==> src/rtl/seg_scan_display_if.sv <==
// seg_scan_display_if: board-logic side and pin side signals of the scanned 7-segment driver
interface seg_scan_display_if #(
  parameter int DIGITS = 8,
  parameter int SEL_W = 3
);
  logic [4*DIGITS-1:0] data;
  logic [DIGITS-1:0] dp_in;
  logic [DIGITS-1:0] blank_mask;
  logic [DIGITS-1:0] blink_mask;
  logic lz_en;
  logic load;
  logic [SEL_W-1:0] which;
  logic [7:0] seg;
  logic frame_tick;
  logic pending;
  modport master(
    output data, dp_in, blank_mask, blink_mask, lz_en, load,
    input which, seg, frame_tick, pending
  );
  modport slave(
    input data, dp_in, blank_mask, blink_mask, lz_en, load,
    output which, seg, frame_tick, pending
  );
endinterface

==> src/rtl/seg_scan_display.sv <==
// seg_scan_display: N-digit multiplexed 7-segment driver with frame-synchronous update, blank/blink/dp and leading-zero suppression
module seg_scan_display #(
  parameter int DIGITS = 8,
  parameter int SEL_W = 3,
  parameter int SCAN_DIV = 50000,
  parameter int BLINK_FRAMES = 64,
  parameter int SEG_ACT_LOW = 0
) (
  input logic clk,
  input logic rst,
  seg_scan_display_if.slave bus
);
  localparam int PW = $clog2(SCAN_DIV);
  localparam int BW = BLINK_FRAMES > 1 ? $clog2(BLINK_FRAMES) : 1;
  localparam logic [7:0] DARK = SEG_ACT_LOW != 0 ? 8'hFF : 8'h00;
  localparam logic [6:0] HEX [16] = '{
    7'h3F, 7'h06, 7'h5B, 7'h4F, 7'h66, 7'h6D, 7'h7D, 7'h07,
    7'h7F, 7'h6F, 7'h77, 7'h7C, 7'h39, 7'h5E, 7'h79, 7'h71
  };
  logic [PW-1:0] pre;
  logic [SEL_W-1:0] idx;
  logic [4*DIGITS-1:0] act_d, sh_d;
  logic [DIGITS-1:0] act_dp, sh_dp, zero_up;
  logic [BW-1:0] bcnt;
  logic blink_off, adv, wrap, dark, z;
  logic [3:0] nib;
  logic [7:0] lit;
  always_comb begin
    adv = pre == PW'(SCAN_DIV - 1);
    wrap = adv && idx == SEL_W'(DIGITS - 1);
    z = 1'b1;
    zero_up = '0;
    for (int k = DIGITS - 1; k >= 0; k--) begin
      z = z & (act_d[4*k +: 4] == 4'd0);
      zero_up[k] = z;
    end
    nib = act_d[4*idx +: 4];
    lit = {act_dp[idx], HEX[nib]};
    dark = bus.blank_mask[idx] | (bus.blink_mask[idx] & blink_off) |
           (bus.lz_en & (idx != '0) & zero_up[idx]);
  end
  always_ff @(posedge clk) begin
    if (rst) begin
      pre <= '0;
      idx <= '0;
      act_d <= '0;
      act_dp <= '0;
      sh_d <= '0;
      sh_dp <= '0;
      bcnt <= '0;
      blink_off <= 1'b0;
      bus.which <= '0;
      bus.seg <= DARK;
      bus.frame_tick <= 1'b0;
      bus.pending <= 1'b0;
    end else begin
      pre <= adv ? '0 : pre + 1'b1;
      if (adv) idx <= wrap ? '0 : idx + 1'b1;
      bus.which <= idx;
      bus.seg <= dark ? DARK : lit ^ DARK;
      bus.frame_tick <= wrap;
      if (wrap && bus.load) begin
        act_d <= bus.data;
        act_dp <= bus.dp_in;
        bus.pending <= 1'b0;
      end else if (wrap && bus.pending) begin
        act_d <= sh_d;
        act_dp <= sh_dp;
        bus.pending <= 1'b0;
      end else if (bus.load) begin
        sh_d <= bus.data;
        sh_dp <= bus.dp_in;
        bus.pending <= 1'b1;
      end
      if (wrap) begin
        bcnt <= bcnt == BW'(BLINK_FRAMES - 1) ? '0 : bcnt + 1'b1;
        if (bcnt == BW'(BLINK_FRAMES - 1)) blink_off <= ~blink_off;
      end
    end
  end
endmodule

==> src/flat_wrapper.sv <==
// flat-port wrapper written by rule: the top's interface ports become plain ports
module seg_scan_display_flat 
#(
  parameter int DIGITS = 8,
  parameter int SEL_W = 3,
  parameter int SCAN_DIV = 50000,
  parameter int BLINK_FRAMES = 64,
  parameter int SEG_ACT_LOW = 0
)
  (clk, rst, bus_data, bus_dp_in, bus_blank_mask, bus_blink_mask, bus_lz_en, bus_load, bus_which, bus_seg, bus_frame_tick, bus_pending);
  seg_scan_display_if #(.DIGITS(DIGITS), .SEL_W(SEL_W)) bus_i ();
  input logic clk;
  input logic rst;
  input wire logic [$bits(bus_i.data)-1:0] bus_data;
  input wire logic [$bits(bus_i.dp_in)-1:0] bus_dp_in;
  input wire logic [$bits(bus_i.blank_mask)-1:0] bus_blank_mask;
  input wire logic [$bits(bus_i.blink_mask)-1:0] bus_blink_mask;
  input wire logic [$bits(bus_i.lz_en)-1:0] bus_lz_en;
  input wire logic [$bits(bus_i.load)-1:0] bus_load;
  output wire logic [$bits(bus_i.which)-1:0] bus_which;
  output wire logic [$bits(bus_i.seg)-1:0] bus_seg;
  output wire logic [$bits(bus_i.frame_tick)-1:0] bus_frame_tick;
  output wire logic [$bits(bus_i.pending)-1:0] bus_pending;
  assign bus_i.data = bus_data;
  assign bus_i.dp_in = bus_dp_in;
  assign bus_i.blank_mask = bus_blank_mask;
  assign bus_i.blink_mask = bus_blink_mask;
  assign bus_i.lz_en = bus_lz_en;
  assign bus_i.load = bus_load;
  assign bus_which = bus_i.which;
  assign bus_seg = bus_i.seg;
  assign bus_frame_tick = bus_i.frame_tick;
  assign bus_pending = bus_i.pending;
  seg_scan_display #(.DIGITS(DIGITS), .SEL_W(SEL_W), .SCAN_DIV(SCAN_DIV), .BLINK_FRAMES(BLINK_FRAMES), .SEG_ACT_LOW(SEG_ACT_LOW)) u_core (.clk(clk), .rst(rst), .bus(bus_i));
endmodule
==> config.mk <==
export PLATFORM = asap7
export DESIGN_NAME = seg_scan_display_flat
export DESIGN_NICKNAME = d
export VERILOG_FILES = /design/src/rtl/seg_scan_display_if.sv /design/src/rtl/seg_scan_display.sv /design/src/flat_wrapper.sv
export SDC_FILE = /design/constraint.sdc
export NUM_CORES = 1
export LEC_CHECK = 0
export ABC_AREA = 1
export BUFFER_PORTS_ARGS = -buffer_cell BUFx4_ASAP7_75t_R
export CORE_ASPECT_RATIO = 0.6
export CORE_MARGIN = 2
export CORE_UTILIZATION = 55
export CORNER = TC
export DETAILED_ROUTE_END_ITERATION = 7
export PLACE_DENSITY = 0.76
export SYNTH_ARGS = -nofsm -noshare
export SYNTH_HDL_FRONTEND = slang
export SYNTH_SLANG_ARGS = --single-unit
==> constraint.sdc <==
# times in ps, capacitances in fF
create_clock -name clk -period 330 [get_ports clk]
set_input_delay 66 -clock clk [delete_from_list [all_inputs] [get_ports clk]]
set_output_delay 66 -clock clk [all_outputs]
set_load 1 [all_outputs]
==> results of run 1 <==
==> stage by stage <==
step                total power [mW]  util (%)  hold WS (ps)
floorplan                      0.522         -          62.6
global placement               0.550      60.4          64.6
detailed placement             0.552      60.4          64.3
CTS                             1.04      63.4          10.2
global route                    1.06      63.7          5.33
finish                          1.04      63.7          11.0
==> cell families after synthesis <==
group	share of synthesized area (%)
simple gates	27.6
compound gates	30.6
buf+inv	8.49
flops	32.7
xor+xnor	0.604
==> registers in the layout, indices dropped and copies added (netlist names) <==
| name | flops |
|---|---|
| u_core.bus.which | 3 |
| u_core.idx | 3 |
| u_core.blink_off | 1 |
| u_core.sh_dp | 8 |
| u_core.act_dp | 8 |
| u_core.bus.pending | 1 |
| u_core.sh_d | 32 |
| u_core.pre | 16 |
| u_core.bus.seg | 8 |
| u_core.act_d | 32 |
| u_core.bus.frame_tick | 1 |
| u_core.bcnt | 6 |
==> cell usage after synthesis, types with 6 or more instances <==
master    number
INVx1         64
OR2x2         41
BUFx2         23
AO21x1        89
AND2x2         9
OAI22x1        6
BUFx4f         6
NAND3x1       10
BUFx6f        11
NAND2x1      107
AOI21x1      110
NOR2x1       106
OAI21x1       72
AOI22x1        8
DFFHQNx1     119
AND3x1        21
BUFx3         13
OA21x2        13
==> final cells by class <==
type / instances / area (um^2)
Timing Repair Buffer: 105 / 11.3
Tap cell: 78 / 2.27
Clock inverter: 10 / 1.18
Multi-Input combinational cell: 614 / 62.6
Clock buffer: 22 / 4.49
Sequential cell: 119 / 34.7
Fill cell: 945 / 68.2
Inverter: 72 / 3.40
==> where the power goes <==
part           total (mW)  internal (mW)  switching (mW)
Combinational      0.0924         0.0442          0.0482
Sequential          0.446          0.439         0.00748
Clock               0.499          0.300           0.200
==> worst max-delay path by stage <==
| stage | slack, ps | start | end |
|---|---|---|---|
| 3_3_place_gp | 16 | u_core.idx[1] | u_core.bus.seg[6] |
| 5_1_grt | 0.2 | u_core.pre[0] | u_core.act_d[12] |
| 6_report | 7 | u_core.idx[0] | u_core.sh_d[11] |
| 4_1_cts | 8 | u_core.pre[0] | u_core.sh_d[2] |
| 3_5_place_dp | 7 | u_core.idx[1] | u_core.bus.seg[1] |
| 2_1_floorplan | 38 | u_core.idx[1] | u_core.bus.seg[6] |
==> layer usage <==
layer | wire, um | GRT usage (%) | vias up
M5 | 73 | 2.40 | 0
M7 | 0 | 0 | -
M1 | - | - | 2954
M6 | 0 | 0 | 0
M4 | 180 | 2.92 | 67
M3 | 969 | 15.0 | 331
M2 | 886 | 18.7 | 3984
==> repair_timing <==
| action | 4_1_cts | 5_1_grt |
|---|---|---|
| endpoints found under the setup margin | 0 | 44 |
| gates resized for setup | 0 | 2 |
| setup buffers | 0 | 6 |
==> worst max-delay path, cell delays in order (launching register included) <==
cell	delay [ps]
DFFHQNx1	57
BUFx3	30
NOR2x2	15
BUFx3	33
AND2x2	33
NAND3x2	17
BUFx24	33
AO21x1	41
AOI21x1	13
==> impl_metrics.env, run 1 <==
export IMPL_status="finished clean"
export IMPL_crit_path_start_kind="flip-flop"
export IMPL_wl_per_cell_um=2.07
export IMPL_arrival_ps=391
export IMPL_rsz0062_at_grt="no"
export IMPL_holdPathEnd="u_core.sh_d[22]"
export IMPL_worst_pin_slew_ps=118
export IMPL_powerDensity_nw_per_um2=8650
export IMPL_totalWireLength_mm=2.11
export IMPL_hold_start="bus_data[22]"
export IMPL_synth_nets=920
export IMPL_hold_viol=0
export IMPL_syn_area_per_cell_um2=0.124
export IMPL_yosys_area_top_type_share_pct=32.7
export IMPL_finalCritPeriodShare_pct=98.0
export IMPL_grt_pass1_vias=6774
export IMPL_yosysSeqAreaShare_pct=32.7
export IMPL_hold_class="in2reg"
export IMPL_slew_violations=0
export IMPL_ant_nets=0
export IMPL_clkSinkCount=119
export IMPL_ys_top_cells_by_area="DFFHQNx1, AOI21x1, NAND2x1"
export IMPL_synth_flop_cell="DFFHQNx1"
export IMPL_reg2reg_depth=8
export IMPL_post_route_min_period_ps=323
export IMPL_place_area_um2=114
export IMPL_drive_gt1_share_pct=24.1
export IMPL_firstDrtPassIters=4
export IMPL_ys_types=33
export IMPL_synth_largest_area_cell="DFFHQNx1"
export IMPL_syn_inst=860
export IMPL_numCtsBuffers=17
export IMPL_detail_route_iter0_violations=107
export IMPL_path_max_fanout=45
export IMPL_dp_slack_ps=7.40
export IMPL_worst_slack_ps=6.68
export IMPL_area_growth_pct=12.9
export IMPL_antenna_cells=0
export IMPL_p_leak_nw=117
export IMPL_cts_tree="done"
export IMPL_path_clk_slew_ps=15
export IMPL_root_buffer="BUFx4"
export IMPL_fp_dieW_um=21.9
export IMPL_ys_warn_count=1
export IMPL_fmax_ghz=3.09
export IMPL_io_pins=73
export IMPL_grt_overflow=0
export IMPL_nNetsFinal=989
export IMPL_grt_usage_pct=7.99
export IMPL_r2r_setup_slack_ps=7
export IMPL_criticalPathCategory="reg2reg"
export IMPL_grt_pass1_wl_mm=3.38
export IMPL_numPortBuffers=72
export IMPL_relSlewSlack_pct=63.3
export IMPL_fp_dieArea_um2=324
export IMPL_r2r_start="u_core.idx[0]"
export IMPL_critPathCaptureType="flip-flop"
export IMPL_synth_seq_cells=119
export IMPL_dpl_hpwl_mm=1.61
export IMPL_final_common_cell="DFFHQNx1"
export IMPL_core_um2=188
export IMPL_dp_cells=982
export IMPL_chipHeight_um=14.8
export IMPL_gp_congestion=0.566
export IMPL_layout_common_cells="DFFHQNx1, AOI21x1, NAND2x1"
export IMPL_drv_cap=0
export IMPL_fin_skew_ps=8.68
export IMPL_worst_ir_drop_vdd_uv=3290
export IMPL_regToRegEndpoint="u_core.sh_d[11]"
export IMPL_stdcell_count=1020
export IMPL_clockBufferDepth=2
export IMPL_initial_core_util_pct=56.4
export IMPL_drc=0
export IMPL_fp_row_count=39
export IMPL_vias=7336
export IMPL_setup_viol=0
export IMPL_setup_tns_final_ps=0
export IMPL_cts_hold_buffers=0
export IMPL_syn_area_um2=106
export IMPL_vias_per_cell=7.19
export IMPL_min_path_cells=3
export IMPL_required_ps=398
export IMPL_async_reset_ff_share_pct=0
export IMPL_htreeDepth=4
export IMPL_grt_max_degree=46
export IMPL_clk_latency_ps=87
export IMPL_stdcell_area_um2=120
Power figures use the tool's default switching activity.
==> inputs of run 2 (changes only) <==
--- a/config.mk
+++ b/config.mk
@@ -7,12 +7,14 @@
 export LEC_CHECK = 0
 export ABC_AREA = 1
 export BUFFER_PORTS_ARGS = -buffer_cell BUFx4_ASAP7_75t_R
+export CAP_MARGIN = 30
 export CORE_ASPECT_RATIO = 0.6
 export CORE_MARGIN = 2
 export CORE_UTILIZATION = 55
 export CORNER = TC
 export DETAILED_ROUTE_END_ITERATION = 7
 export PLACE_DENSITY = 0.76
+export SETUP_SLACK_MARGIN = 30.0
 export SYNTH_ARGS = -nofsm -noshare
 export SYNTH_HDL_FRONTEND = slang
 export SYNTH_SLANG_ARGS = --single-unit
==> run 2 against run 1 <==
Combinational power increased by 5.8%. Maximum frequency increased by 7.0%. Critical endpoint is now u_core.act_d[6]. Sequential power about the same.
==> impl_metrics.env, run 2 (synthesized netlist as in run 1, its figures left out) <==
export IMPL_status="finished clean"
export IMPL_fp_dieArea_um2=324
export IMPL_largestRegisters="u_core.act_d x32, u_core.sh_d x32, u_core.pre x16"
export IMPL_setup_viol=0
export IMPL_p_sw_uw=259
export IMPL_worst_slack_ps=27.8
export IMPL_worst_ir_drop_vdd_uv=3300
export IMPL_swShare_pct=24.8
export IMPL_root_buffer="BUFx4"
export IMPL_holdWs_ps=7.03
export IMPL_crit_path_start_kind="flip-flop"
export IMPL_core_um2=188
export IMPL_finalCritPeriodShare_pct=91.6
export IMPL_cts_tree="done"
export IMPL_dp_slack_ps=7.40
export IMPL_regArea_um2=34.7
export IMPL_chipHeight_um=14.8
export IMPL_layout_common_cells="DFFHQNx1, AOI21x1, NOR2x1"
export IMPL_path_cells="INVx2, NAND2x1, NOR2x1, NAND3x1, NOR3x2, NAND3x2, BUFx3, BUFx6f, AO21x1, NOR2x1"
export IMPL_fmax_ghz=3.31
export IMPL_fillers=913
export IMPL_grt_usage_pct=8.25
export IMPL_slowest_stage="DFFHQNx1"
export IMPL_slowest_delay_ps=69
export IMPL_vias=7839
export IMPL_seqPwrFrac_pct=42.7
export IMPL_io_pins=73
export IMPL_worst_pin_slew_ps=120
export IMPL_rsz0062_at_grt="yes"
export IMPL_arrival_ps=379
export IMPL_p_leak_nw=137
export IMPL_grt_max_degree=42
export IMPL_critPathCaptureType="flip-flop"
export IMPL_firstDrtPassIters=3
export IMPL_totalWireLength_mm=2.31
export IMPL_wl_per_cell_um=2.17
export IMPL_drc=0
export IMPL_path_max_fanout=10
export IMPL_cp_common_cell="NOR2x1"
export IMPL_crit_buf_inv=3
export IMPL_setup_tns_final_ps=0
export IMPL_hold_viol=0
export IMPL_relSlewSlack_pct=62.6
export IMPL_nNetsFinal=1032
export IMPL_vias_per_cell=7.37
export IMPL_path_clk_slew_ps=16
export IMPL_numPortBuffers=72
export IMPL_drive_gt1_share_pct=29.8
export IMPL_clkSinkCount=119
export IMPL_drv_cap=0
export IMPL_gp_congestion=0.566
export IMPL_fin_skew_ps=8.99
export IMPL_clk_latency_ps=88
export IMPL_r2r_setup_slack_ps=28
export IMPL_ant_nets=0
export IMPL_required_ps=406
export IMPL_grt_pass1_wl_mm=3.47
export IMPL_final_core_util_pct=68.1
export IMPL_initial_core_util_pct=56.4
export IMPL_grt_overflow=0
export IMPL_powerDensity_nw_per_um2=8160
export IMPL_p_int_uw=786
export IMPL_dpl_hpwl_mm=1.61
export IMPL_antenna_cells=0
export IMPL_clkPwrFrac_pct=47.9
export IMPL_clockBufferDepth=2
export IMPL_final_common_cell="DFFHQNx1"
export IMPL_hold_class="in2reg"
export IMPL_grt_pass1_vias=6896
export IMPL_share_comb_of_total_power_pct=9.4
export IMPL_critical_path_top_delay_family="simple AND/OR/NAND/NOR gates"
export IMPL_htreeDepth=4
export IMPL_fp_row_count=39
export IMPL_detail_route_iter0_violations=97
export IMPL_post_route_min_period_ps=302
export IMPL_area_growth_pct=20.6
export IMPL_slew_violations=0
export IMPL_numCtsBuffers=17
export IMPL_fp_dieW_um=21.9
export IMPL_finalPower_mw=1.04
export IMPL_criticalPathCategory="reg2reg"
export IMPL_multi_input_comb_area_um2=63.9
run 2: cell types whose count changed in the layout (fill, tap and decap cells not counted), sizes merged:
| cell | before | now |
|---|---|---|
| CKINVDC | 1 | 2 |
| INV | 81 | 80 |
| BUF | 127 | 170 |
run 2: area by class of cell:
class / instances / share of cell area [%]
Multi-Input combinational cell: 614 / 49.9
Sequential cell: 119 / 27.1
Clock buffer: 22 / 3.51
Tap cell: 78 / 1.78
Inverter: 72 / 2.89
Clock inverter: 10 / 0.922
Timing Repair Buffer: 148 / 14.0
run 2: tightest hold or removal path, delay by kind of cell:
family	cells	cell delay, ps
and+or+nand+nor	1	10
buffers and inverters	1	23
AOI/OAI and AO/OA	1	8
run 2: timing repair:
item	4_1_cts	5_1_grt
gates cloned	2	7
hold buffers	0	0
gates resized for setup	41	38
setup buffers	9	31
setup endpoints to repair	98	94
pin swaps	9	19
run 2: path summary, 6_finish.rpt:
| path | start | end | depth (start not counted) |
|---|---|---|---|
| max | u_core.pre[6] | u_core.act_d[6] | 10 |
| min | bus_data[16] | u_core.sh_d[16] | 3 |
| max reg2reg | u_core.pre[6] | u_core.act_d[6] | 10 |
| min reg2reg | u_core.pre[2] | u_core.pre[2] | 2 |
run 2: per-stage QoR:
stage	instances	cell area, um^2
floorplan	860	106
global placement	982	114
finish	1063	128
CTS	1025	123
detailed placement	982	114
global route	1063	128
run 2: power by group through the flow:
stage	Clock, mW	Sequential, mW	Combinational (mW)
detailed placement	0	0.460	0.0920
floorplan	0	0.459	0.0628
CTS	0.503	0.447	0.0964
global placement	0	0.459	0.0907
finish	0.501	0.446	0.0978
global route	0.519	0.446	0.102
run 2: routing by layer:
| layer | vias to the layer above | track usage [%] | routed length (um) |
|---|---|---|---|
| M7 | - | 0 | 0 |
| M6 | 0 | 0 | 0 |
| M5 | 0 | 2.42 | 74 |
| M4 | 73 | 2.94 | 227 |
| M3 | 461 | 15.7 | 1080 |
| M2 | 4265 | 19.2 | 929 |
| M1 | 3040 | - | - |
==> inputs of run 3 (changes only) <==
--- a/config.mk
+++ b/config.mk
@@ -10,11 +10,12 @@
 export CAP_MARGIN = 30
 export CORE_ASPECT_RATIO = 0.6
 export CORE_MARGIN = 2
-export CORE_UTILIZATION = 55
+export CORE_UTILIZATION = 30
 export CORNER = TC
+export CTS_BUF_LIST = BUFx16f_ASAP7_75t_R
 export DETAILED_ROUTE_END_ITERATION = 7
-export PLACE_DENSITY = 0.76
 export SETUP_SLACK_MARGIN = 30.0
+export SKIP_LAST_GASP = 1
 export SYNTH_ARGS = -nofsm -noshare
 export SYNTH_HDL_FRONTEND = slang
 export SYNTH_SLANG_ARGS = --single-unit
==> run 3 against run 2 <==
Sequential share of layout area decreased by 0.85 points. Clock skew decreased by 1.5 ps. Maximum frequency increased by 0.88%. Die area increased by 62%. Clock power increased by 23%. Count of clock-buffer cells in the layout decreased by 3. Worst hold slack improved by 30 ps. Power increased by 11%. Register-to-register slack improved by 3 ps. Core utilization decreased by 30 points. Cell count increased by 4.9%. Sequential power about the same.
==> impl_metrics.env, run 3 (synthesized netlist as in run 1, its figures left out) <==
export IMPL_hold_viol=0
export IMPL_reg2reg_depth=11
export IMPL_path_max_fanout=13
export IMPL_cts_hold_buffers=0
export IMPL_rsz0062_at_grt="yes"
export IMPL_fillers=1597
export IMPL_firstDrtPassIters=4
export IMPL_core_um2=346
export IMPL_p_sw_uw=271
export IMPL_r2r_setup_slack_ps=30
export IMPL_arrival_ps=344
export IMPL_largestRegisters="u_core.act_d x32, u_core.sh_d x32, u_core.pre x16"
export IMPL_dpl_hpwl_mm=1.78
export IMPL_fin_skew_ps=7.52
export IMPL_grt_pass1_vias=6743
export IMPL_fmax_ghz=3.34
export IMPL_cts_tree="done"
export IMPL_regToRegEndpoint="u_core.act_dp[1]"
export IMPL_place_area_um2=115
export IMPL_nNetsFinal=1056
export IMPL_vias=7663
export IMPL_antenna_cells=0
export IMPL_drive_gt1_share_pct=29.8
export IMPL_ant_nets=0
export IMPL_setup_viol=0
export IMPL_grt_pass1_wl_mm=3.66
export IMPL_fp_dieArea_um2=526
export IMPL_numCtsBuffers=17
export IMPL_path_clk_slew_ps=11
export IMPL_share_comb_of_total_power_pct=8.4
export IMPL_worst_pin_slew_ps=170
export IMPL_critPathLaunch="u_core.pre[0]"
export IMPL_p_leak_nw=146
export IMPL_fp_dieW_um=28.3
export IMPL_htreeDepth=4
export IMPL_io_pins=73
export IMPL_crit_end="u_core.act_dp[1]"
export IMPL_swShare_pct=23.3
export IMPL_clkPwrFrac_pct=52.9
export IMPL_slew_violations=0
export IMPL_worst_slack_ps=30.4
export IMPL_grt_max_degree=59
export IMPL_seqPwrFrac_pct=38.7
export IMPL_required_ps=375
export IMPL_layout_common_cells="DFFHQNx1, AOI21x1, NAND2x1"
export IMPL_post_route_min_period_ps=300
export IMPL_chipHeight_um=18.6
export IMPL_root_buffer="BUFx16f"
export IMPL_vias_per_cell=6.87
export IMPL_drc=0
export IMPL_r2r_start="u_core.pre[0]"
export IMPL_criticalPathCategory="reg2reg"
export IMPL_totalWireLength_mm=2.51
export IMPL_dp_slack_ps=6.10
export IMPL_wl_per_cell_um=2.25
export IMPL_grt_usage_pct=5.55
export IMPL_worst_ir_drop_vdd_uv=3890
export IMPL_hold_class="in2reg"
export IMPL_stdcell_count=1115
export IMPL_relSlewSlack_pct=46.8
export IMPL_fp_row_count=53
export IMPL_crit_path_start_kind="flip-flop"
export IMPL_powerDensity_nw_per_um2=8790
export IMPL_numPortBuffers=72
export IMPL_status="finished clean"
export IMPL_clk_latency_ps=62
export IMPL_setup_tns_final_ps=0
export IMPL_final_common_cell="DFFHQNx1"
export IMPL_clockBufferDepth=2
export IMPL_finalCritPeriodShare_pct=90.8
export IMPL_drv_cap=0
export IMPL_critPathCaptureType="flip-flop"
export IMPL_clkSinkCount=119
export IMPL_stdcell_area_um2=132
export IMPL_gp_congestion=0.553
export IMPL_grt_overflow=0
export IMPL_detail_route_iter0_violations=121
export IMPL_p_int_uw=891
export IMPL_initial_core_util_pct=30.7
export IMPL_dp_cells=1021
export IMPL_area_growth_pct=24.5
[run 3: changes by cell type in the layout (fill, tap and decap cells not counted), moves of 7 or more]
| cell | delta |
|---|---|
| NAND2x2 | -10 |
| BUFx12f | +8 |
| BUFx6f | -7 |
| BUFx10 | -19 |
| BUFx3 | +20 |
| NAND2x1 | +10 |
| BUFx16f | +19 |
[run 3: cell type report]
class | instances | area [um^2] | share of cell area, %
Clock buffer | 19 | 6.09 | 4.61
Clock inverter | 13 | 0.758 | 0.573
Inverter | 72 | 3.72 | 2.81
Multi-Input combinational cell | 614 | 63.1 | 47.7
Sequential cell | 119 | 34.7 | 26.2
Tap cell | 106 | 3.09 | 2.34
Timing Repair Buffer | 172 | 20.7 | 15.7
[run 3: timing repair]
item                       CTS  global route
gates cloned                 0            13
setup buffers               11            38
pin swaps                    5            21
resized for setup           16            58
hold endpoints to repair     0             0
setup endpoints to repair   92            94
[run 3: worst min path at each step]
stage | cells past startpoint | start | slack [ps] | end
6_report | 3 | bus_dp_in[5] | 37 | u_core.sh_dp[5]
5_1_grt | 3 | bus_data[31] | 35 | u_core.sh_d[31]
4_1_cts | 3 | bus_dp_in[7] | 31 | u_core.sh_dp[7]
3_5_place_dp | 2 | u_core.pre[3] | 65 | u_core.pre[3]
3_3_place_gp | 2 | u_core.pre[3] | 64 | u_core.pre[3]
2_1_floorplan | 2 | u_core.pre[3] | 63 | u_core.pre[3]
[run 3: layer usage]
| layer | wire (um) | share of wire (%) | global-route usage, % | up-vias |
|---|---|---|---|---|
| M1 | - | - | - | 3088 |
| M2 | 1160 | 46 | 14.1 | 4153 |
| M3 | 1060 | 42 | 9.25 | 348 |
| M4 | 186 | 7.4 | 1.95 | 74 |
| M5 | 95 | 3.8 | 1.98 | 0 |
| M6 | 0 | 0 | 0 | 0 |
| M7 | 0 | 0 | 0 | - |
[run 3: power groups by stage]
stage | combinational [mW] | sequential, mW | clock [mW]
after global placement | 0.0936 | 0.459 | 0
after floorplan | 0.0628 | 0.459 | 0
after global routing | 0.103 | 0.449 | 0.636
after detailed placement | 0.0940 | 0.459 | 0
final | 0.0980 | 0.449 | 0.615
after CTS | 0.0945 | 0.449 | 0.620
[run 3: critical path, cell delays in order, from the launching register on]
cell	delay, ps
DFFHQNx1	64
NOR2x2	21
NAND3x2	19
INVx3	13
NAND2x2	18
BUFx6f	23
NOR3x2	17
NAND3x2	26
BUFx12f	26
BUFx12f	23
AOI21x1	14
NOR2x1	13
[run 3: through the flow]
stage / utilization (%) / hold WS [ps] / power [mW]
final: 38.2 / 36.9 / 1.16
after CTS: 35.9 / 31.3 / 1.16
after global placement: 33.3 / 64.2 / 0.553
after floorplan: - / 62.6 / 0.522
after detailed placement: 33.3 / 64.7 / 0.553
after global routing: 38.2 / 34.6 / 1.19
